===== src/rtl/icache.sv =====
// icache: direct-mapped, one-word-per-line instruction cache between the
// decoder fetch port and the memory controller.
// Ports:
//   clk_in, rst_in (async, active-low), rdy_in (global stall when low)
//   clear      : pipeline flush, abandons the current fetch
//   if_enable, if_addr -> inst_ready (pulse), inst
//   mem_req, mem_addr  -> mem_done (pulse), mem_data
module icache #(
  parameter int IDX_WIDTH = 4
) (
  input  logic        clk_in,
  input  logic        rst_in,
  input  logic        rdy_in,
  input  logic        clear,
  input  logic        if_enable,
  input  logic [31:0] if_addr,
  output logic        inst_ready,
  output logic [31:0] inst,
  output logic        mem_req,
  output logic [31:0] mem_addr,
  input  logic        mem_done,
  input  logic [31:0] mem_data
);

  localparam int LINES = 1 << IDX_WIDTH;
  localparam int TAG_W = 30 - IDX_WIDTH;

  typedef enum logic {
    IDLE,
    MISS
  } state_t;

  state_t state;

  logic [LINES-1:0] valid;
  logic [TAG_W-1:0] tag_mem [LINES];
  logic [31:0]      data_mem [LINES];

  logic [IDX_WIDTH-1:0] idx;
  logic [TAG_W-1:0]     tag;
  logic                 hit;

  // mem_addr doubles as the latched request address for the refill.
  logic [IDX_WIDTH-1:0] fill_idx;
  logic [TAG_W-1:0]     fill_tag;
  logic                 fill_we;

  assign idx = if_addr[IDX_WIDTH+1:2];
  assign tag = if_addr[31:IDX_WIDTH+2];
  assign hit = valid[idx] && (tag_mem[idx] == tag);

  assign fill_idx = mem_addr[IDX_WIDTH+1:2];
  assign fill_tag = mem_addr[31:IDX_WIDTH+2];

  // A refill lands even when clear arrives with mem_done: the data
  // is still correct for mem_addr.
  assign fill_we = rdy_in && (state == MISS) && mem_done;

  always_ff @(posedge clk_in) begin
    if (fill_we) begin
      tag_mem[fill_idx]  <= fill_tag;
      data_mem[fill_idx] <= mem_data;
    end
  end

  always_ff @(posedge clk_in or negedge rst_in) begin
    if (!rst_in) begin
      state      <= IDLE;
      valid      <= '0;
      inst_ready <= 1'b0;
      inst       <= '0;
      mem_req    <= 1'b0;
      mem_addr   <= '0;
    end else if (rdy_in) begin
      inst_ready <= 1'b0;
      if (fill_we) begin
        valid[fill_idx] <= 1'b1;
      end
      if (clear) begin
        state   <= IDLE;
        mem_req <= 1'b0;
      end else begin
        unique case (state)
          IDLE: begin
            if (if_enable) begin
              if (hit) begin
                inst       <= data_mem[idx];
                inst_ready <= 1'b1;
              end else begin
                mem_req  <= 1'b1;
                mem_addr <= if_addr & ~32'h3;
                state    <= MISS;
              end
            end
          end
          MISS: begin
            if (mem_done) begin
              inst       <= mem_data;
              inst_ready <= 1'b1;
              mem_req    <= 1'b0;
              state      <= IDLE;
            end
          end
          default: state <= IDLE;
        endcase
      end
    end
  end

endmodule


===== config.mk =====
export PLATFORM = asap7
export DESIGN_NAME = icache
export DESIGN_NICKNAME = d
export VERILOG_FILES = /design/src/rtl/icache.sv
export SDC_FILE = /design/constraint.sdc
export NUM_CORES = 1
export LEC_CHECK = 0
export BUFFER_PORTS_ARGS = -buffer_cell BUFx3_ASAP7_75t_R
export CELL_PAD_IN_SITES_DETAIL_PLACEMENT = 1
export CELL_PAD_IN_SITES_GLOBAL_PLACEMENT = 1
export CORE_ASPECT_RATIO = 2
export CORE_MARGIN = 1.2
export CORE_UTILIZATION = 50
export CORNER = TC
export DETAILED_ROUTE_END_ITERATION = 7
export PLACE_DENSITY_LB_ADDON = 0.3
export RECOVER_POWER = 100
export SLEW_MARGIN = 20
export SYNTH_ARGS = -nofsm -noshare
export SYNTH_HDL_FRONTEND = slang
export SYNTH_SLANG_ARGS = --single-unit

===== constraint.sdc =====
# times in ps, capacitances in fF
create_clock -name clk_in -period 680 [get_ports clk_in]
set_input_delay 68 -clock clk_in [delete_from_list [all_inputs] [get_ports clk_in]]
set_output_delay 68 -clock clk_in [all_outputs]
set_load 0.5 [all_outputs]

==> impl_metrics.yaml, run 1 <==
timing:
  slew_violations: 197
  fmax_mhz: 1622
  setup_tns_ps: 0
  min_period_ps: 616.4
  finalWorstSetupSlack_ps: 63.56
  slew_headroom_pct: -22.09
  skew_ps: 13.58
  rsz0062_at_grt: "false"
  final.period_utilization_pct: 90.65
  finalHoldViolations: 0
  worst_slew_pin_slew_ps: 390.7
  setup_viol: 0
worst_setup_path:
  reg2reg_to: "data_mem[1][2]"
  slowest_delay_ps: 104
  crit_type: "in -> reg"
  crit_path_end: "inst[26]"
  worst-r2r-cell-count: 7
  crit_required_ps: 759
  critPathLaunch: "if_addr[2]"
  worstSetupStartpointType: "primary input"
  crit_chain: "BUFx12, BUFx2, OA211x2, OAI21x1, AOI211x1, OR4x1, AOI211x1, AND5x1, AND4x1, BUFx2, OA211x2, AOI21x1"
  cp_slowest_cell: "BUFx2"
  reg2reg_slack_ps: 94
  cp_max_fo: 69
  endpoint_kind: "flip-flop"
  worstPathArrival_ps: 695
  crit-reg2reg-launch: "state"
cells_and_area:
  fillers: 9365
  nets: 5420
  drive_gt1_share_pct: 28.54
  area_growth_pct: 4.634
  diodes: 0
routing:
  drt_iter0_markers: 1064
  drtAntennaViolNets: 0
  via_per_inst: 8.297
  remaining_drc_errors: 0
  avgRoutedWirePerCell_um: 3.129
  drtPass1Iterations: 6
  num_vias: 48750
  drt_wl_total_mm: 18.38
power:
  leakagePower_nw: 634.2
  powerDensity_mw_per_mm2: 8338
  ir_drop_v: 0.004424
floorplan:
  placementRows: 194
  design.die.area_mm2: 0.001580
  ios: 136
  core_mm2: 0.001375
  dieHeight_um: 55.02
  die_w_um: 28.71
  start_util_pct: 50.35
placement:
  hpwl_mm: 11.42
  dp_slack_ps: 61.37
  io_buffers: 131
  gp_congestion: 0.5791
hold_path:
  hold_depth: 2
  hold_path_class: "in -> reg"
global_routing:
  grt_pass1_wl_mm: 26.74
  grt_pass1_vias: 44930
  grt-ovfl-total: 0
  grt_max_degree: 132
  grt_use_total_pct: 13.53
status:
  failed_checks: "slew limit"
  status: "complete, but fails checks"
logic_synthesis:
  synth-seq-cells: 1009
  yosysSeqAreaShare_pct: 43.53
  synth_flop_cell: "DFFHQNx1"
  syn_area_per_cell_um2: 0.1272
  async_flop_share_pct: 8.028
  yosysWarnings: 1
  synth.cell_area_um2: 692.2
  ys_types: 35
  postSynthCellCount: 5441
cts:
  clock_sinks: 1009
  cts_buffers: 48
  clk_latency_ps: 96
  ctsRootBufferMaster: "BUFx16f"
  clk_path_buf_depth: 3
  cts_max_level: 2
  cts_setup_buffers: 0
  cts_tree: "built"
  path_clk_slew_ps: 21
job:
  max_cap_viol_count: 0
-- worst min-delay path by stage --
stage / slack (ps) / end / from
finish: 14 / data_mem[1][17] / mem_data[17]
global route: 5 / data_mem[15][23] / mem_data[23]
CTS: 0.2 / data_mem[15][23] / mem_data[23]
detailed placement: 56 / valid[10] / valid[10]
global placement: 56 / valid[14] / valid[14]
floorplan: 47 / inst[0] / rst_in
-- cells in the mapped netlist, drive strengths merged (2+ instances only) --
| cell | instances | area (um^2) |
|---|---|---|
| INV | 431 | 18.87 |
| AO21 | 679 | 59.40 |
| OR3 | 265 | 23.18 |
| AND4 | 12 | 1.225 |
| AO22 | 7 | 0.9185 |
| NAND2 | 729 | 63.77 |
| OR2 | 20 | 1.750 |
| NAND3 | 3 | 0.4811 |
| OR4 | 7 | 0.7144 |
| AOI22 | 12 | 1.750 |
| DFFASRHQN | 81 | 30.71 |
| NOR2 | 327 | 28.61 |
| DFFHQN | 928 | 270.6 |
| OA21 | 466 | 47.56 |
| AND3 | 133 | 11.63 |
| AND2 | 212 | 18.55 |
| OA31 | 2 | 0.4374 |
| AO33 | 13 | 1.895 |
| XNOR2 | 10 | 1.604 |
| AOI211 | 8 | 1.400 |
| AOI21 | 39 | 4.549 |
| BUF | 504 | 37.86 |
| AND5 | 9 | 1.050 |
| OA33 | 6 | 0.8748 |
| OA211 | 431 | 50.27 |
| OAI21 | 102 | 11.90 |
-- flip-flops by register name (all words and copies together) (netlist names) --
register,flops
mem_addr,30
data_mem,512
mem_req,1
state,1
tag_mem,416
inst_ready,1
valid,16
inst,32
-- cell usage in the layout (no fill, tap or decap), types with 3 or more instances in the layout --
| master | instances |
|---|---|
| OA211x2 | 431 |
| AND3x1 | 133 |
| BUFx6f | 23 |
| AO33x2 | 13 |
| OR2x2 | 20 |
| AOI22x1 | 12 |
| AOI211x1 | 8 |
| BUFx16f | 5 |
| OR4x1 | 7 |
| OA21x2 | 466 |
| OAI21x1 | 102 |
| DFFASRHQNx1 | 81 |
| AND2x2 | 212 |
| AND5x1 | 9 |
| NOR2x1 | 327 |
| TIEHIx1 | 81 |
| INVx3 | 10 |
| INVx1 | 426 |
| NAND2x1 | 729 |
| OA33x2 | 6 |
| AOI21x1 | 39 |
| XNOR2x2 | 10 |
| BUFx10 | 8 |
| BUFx2 | 144 |
| AO21x1 | 679 |
| BUFx24 | 50 |
| BUFx3 | 117 |
| OR3x1 | 265 |
| INVx2 | 3 |
| AO22x1 | 7 |
| AND4x1 | 12 |
| NAND3x1 | 3 |
| DFFHQNx1 | 928 |
| BUFx4f | 5 |
-- report_power, final --
group | internal (W) | leakage [nW] | switching, W
Combinational | 0.000888 | 370 | 0.000690
Clock | 0.000841 | 42.4 | 0.000628
Sequential | 0.00266 | 222 | 0.000328
Total | 0.00439 | 634 | 0.00165
-- per-stage QoR --
stage                     std cells  total power (W)  hold slack (ps)  cell area (um^2)  util [%]
final                          5875         0.006039            14.09             724.3     52.69
after global routing           5875         0.006190            4.609             724.3     52.69
after CTS                      5873         0.006062           0.1718             725.8     52.80
after detailed placement       5763         0.004635            56.18             697.0     50.71
after global placement         5761         0.004604            55.75             696.7     50.69
after floorplan                5522         0.004395            46.84             695.7         -
-- routing by layer --
metal / up-vias / track usage, % / routed length [um] / share of wire (%)
M1: 17920 / - / - / -
M2: 28330 / 27.25 / 6094 / 33
M4: 202 / 1.520 / 1347 / 7.3
M3: 2296 / 33.65 / 10570 / 57
M5: 0 / 1.976 / 372 / 2.0
M6: 0 / 0 / 0 / 0
M7: - / 0 / 0 / 0
-- area by class of cell --
type	instances	area (um^2)	share of cell area, %
Sequential cell	1009	301.3	41.60
Inverter	431	18.98	2.621
Clock inverter	17	1.983	0.2738
Clock buffer	72	25.27	3.489
Tie cell	83	3.630	0.5012
Multi-Input combinational cell	3495	334.1	46.12
Timing Repair Buffer	282	24.86	3.432
Tap cell	486	14.17	1.957
-- logic make-up (layout without fill, tap and decap cells) --
family	count (synthesis)	after routing	synth area share, %
AO/OA/AOI/OAI	1768	1768	26.22
AND/OR/NAND/NOR	1717	1717	21.81
flip-flops	1009	1009	43.53
buffers and inverters	935	802	8.196
XOR/XNOR	10	10	0.2317
other	2	83	0.01264
-- critical path, delay by kind of cell --
kind / cells / cell delay, ps
AOI/OAI and AO/OA: 6 / 204
buffers and inverters: 3 / 207
and+or+nand+nor: 3 / 153
-- timing repair --
action / in CTS / in global routing
resized for setup: 0 / 0
endpoints found under the hold margin: 98 / 0
hold buffers: 21 / 0
No activity file was read; power rests on OpenSTA's default activity.
==> run 2, diff against run 1 <==
==> constraint.sdc (replaced) <==
# times in ps, capacitances in fF
create_clock -name clk_in -period 680 [get_ports clk_in]
set_input_delay 34 -clock clk_in [delete_from_list [all_inputs] [get_ports clk_in]]
set_output_delay 34 -clock clk_in [all_outputs]
set_load 0.5 [all_outputs]
==> run 2 against run 1 <==
  * Via count up 1.9%
  * Fmax rose by 1.1%
  * Hold slack lost 3.2 ps
  * Sequential power is essentially flat
  * Register-to-register slack improved by 37 ps
  * The run still ends with slew limit unresolved
  * Critical path type unchanged
==> impl_metrics.yaml, run 2 (same netlist as run 1, synthesis figures left out) <==
cells_and_area:
  largestRegisters: "data_mem x512, tag_mem x416, inst x32"
  largest_reg_flops: 512
  diodes: 0
  mostFrequentLayoutCells: "DFFHQNx1, NAND2x1, AO21x1"
  area_growth_pct: 5.786
  final_cells: 5990
  drive_gt1_share_pct: 30.01
  final_common_cell: "DFFHQNx1"
  max_flop_register: "data_mem"
  nets: 5536
job:
  max_cap_viol_count: 0
worst_setup_path:
  cp_slowest_cell: "BUFx2"
  crit_required_ps: 760
  worstPathArrival_ps: 690
  cp_num_buf_inv: 5
  cp_top_family: "buffers and inverters"
  cp.depth: 14
  crit_path_frequent_cell: "BUFx2"
  worst-r2r-cell-count: 7
  crit_chain: "BUFx6f, INVx4, BUFx2, NAND2x1, AO33x2, AO221x1, AOI21x1, AND5x1, AND5x1, AND4x1, NOR2x1, BUFx2, AO21x1, BUFx2"
  slowest_delay_ps: 81
  endpoint_kind: "flip-flop"
  cp_max_fo: 43
  worstSetupStartpointType: "primary input"
  crit_type: "in -> reg"
timing:
  worst_slew_pin_slew_ps: 446.6
  setup_tns_ps: 0
  skew_ps: 13.82
  whs_ps: 10.84
  final.period_utilization_pct: 89.63
  min_period_ps: 609.5
  fmax_mhz: 1641
  finalWorstSetupSlack_ps: 70.52
  setup_viol: 0
  slew_headroom_pct: -39.57
  rsz0062_at_grt: "false"
  slew_violations: 263
  finalHoldViolations: 0
hold_path:
  hold_depth: 4
  hold_path_class: "in -> reg"
power:
  leakagePower_nw: 640.6
  pwr-share-seq_pct: 49.5
  powerDensity_mw_per_mm2: 8239
  switching_share_pct: 27.41
  power_frac_clock_pct: 24.0
  p_sw_w: 0.001653
  power_frac_comb_pct: 26.4
  p_int_w: 0.004379
  ir_drop_v: 0.004559
floorplan:
  placementRows: 194
  design.die.area_mm2: 0.001580
  ios: 136
  start_util_pct: 50.35
  core_mm2: 0.001375
  die_w_um: 28.71
  dieHeight_um: 55.02
cts:
  holdBufCountCts: 156
  path_clk_slew_ps: 17
  cts_buffers: 47
  cts_setup_buffers: 0
  clk_latency_ps: 97
  clock_sinks: 1009
  cts_tree: "built"
  clk_path_buf_depth: 3
  ctsRootBufferMaster: "BUFx16f"
  cts_max_level: 2
placement:
  io_buffers: 131
  dp_slack_ps: 78.51
  gp_congestion: 0.5702
  hpwl_mm: 11.32
  dp_cells: 5744
routing:
  drtAntennaViolNets: 0
  num_vias: 49680
  via_per_inst: 8.293
  drtPass1Iterations: 4
  remaining_drc_errors: 0
  avgRoutedWirePerCell_um: 3.151
  drt_wl_total_mm: 18.88
  drt_iter0_markers: 1039
global_routing:
  grt_pass1_vias: 45820
  grt_use_total_pct: 13.88
  grt-ovfl-total: 0
  grt_max_degree: 141
  grt_pass1_wl_mm: 27.38
status:
  status: "complete, but fails checks"
  failed_checks: "slew limit"
-- run 2: metal layers --
layer,wire length (um),up-vias,track usage [%]
M1,-,18150,-
M2,6316,28780,28.91
M3,10730,2570,33.97
M4,1486,181,1.305
M5,347,0,1.964
M6,0,0,0
M7,0,-,0
-- run 2: final cells by class --
| type | instances | area [um^2] |
|---|---|---|
| Clock buffer | 70 | 24.61 |
| Clock inverter | 17 | 2.027 |
| Fill cell | 9413 | 642.4 |
| Inverter | 431 | 18.97 |
| Multi-Input combinational cell | 3495 | 334.1 |
| Sequential cell | 1009 | 301.3 |
| Tap cell | 486 | 14.17 |
| Tie cell | 83 | 3.630 |
| Timing Repair Buffer | 399 | 33.46 |
-- run 2: power groups by stage --
stage                     clock (W)  sequential, W  combinational [W]
final                       0.00145        0.00299            0.00159
after global routing        0.00150        0.00301            0.00167
after CTS                   0.00145        0.00299            0.00161
after detailed placement          0        0.00306            0.00158
after global placement            0        0.00305            0.00155
after floorplan                   0        0.00302            0.00137
-- run 2: worst paths after layout --
kind,startpoint,endpoint,slack (ps)
max,if_addr[3],state,71
min reg2reg,valid[14],valid[14],56
min in group asynchronous,rst_in,valid[11],51
max reg2reg,state,data_mem[3][28],131
max in group asynchronous,rst_in,mem_addr[15],546
min,if_addr[11],mem_addr[11],11
-- run 2: stage by stage --
step	power, W	instance area (um^2)	utilization (%)
floorplan	0.004395	695.7	-
global placement	0.004604	695.6	50.60
detailed placement	0.004633	695.6	50.60
CTS	0.006051	733.7	53.37
global route	0.006179	732.3	53.27
finish	0.006033	732.3	53.27
-- run 2: tightest hold or removal path: cells and delay by family --
family                 cells  cell delay [ps]
buffers and inverters      2               36
and+or+nand+nor            1               27
AOI/OAI and AO/OA          1               16
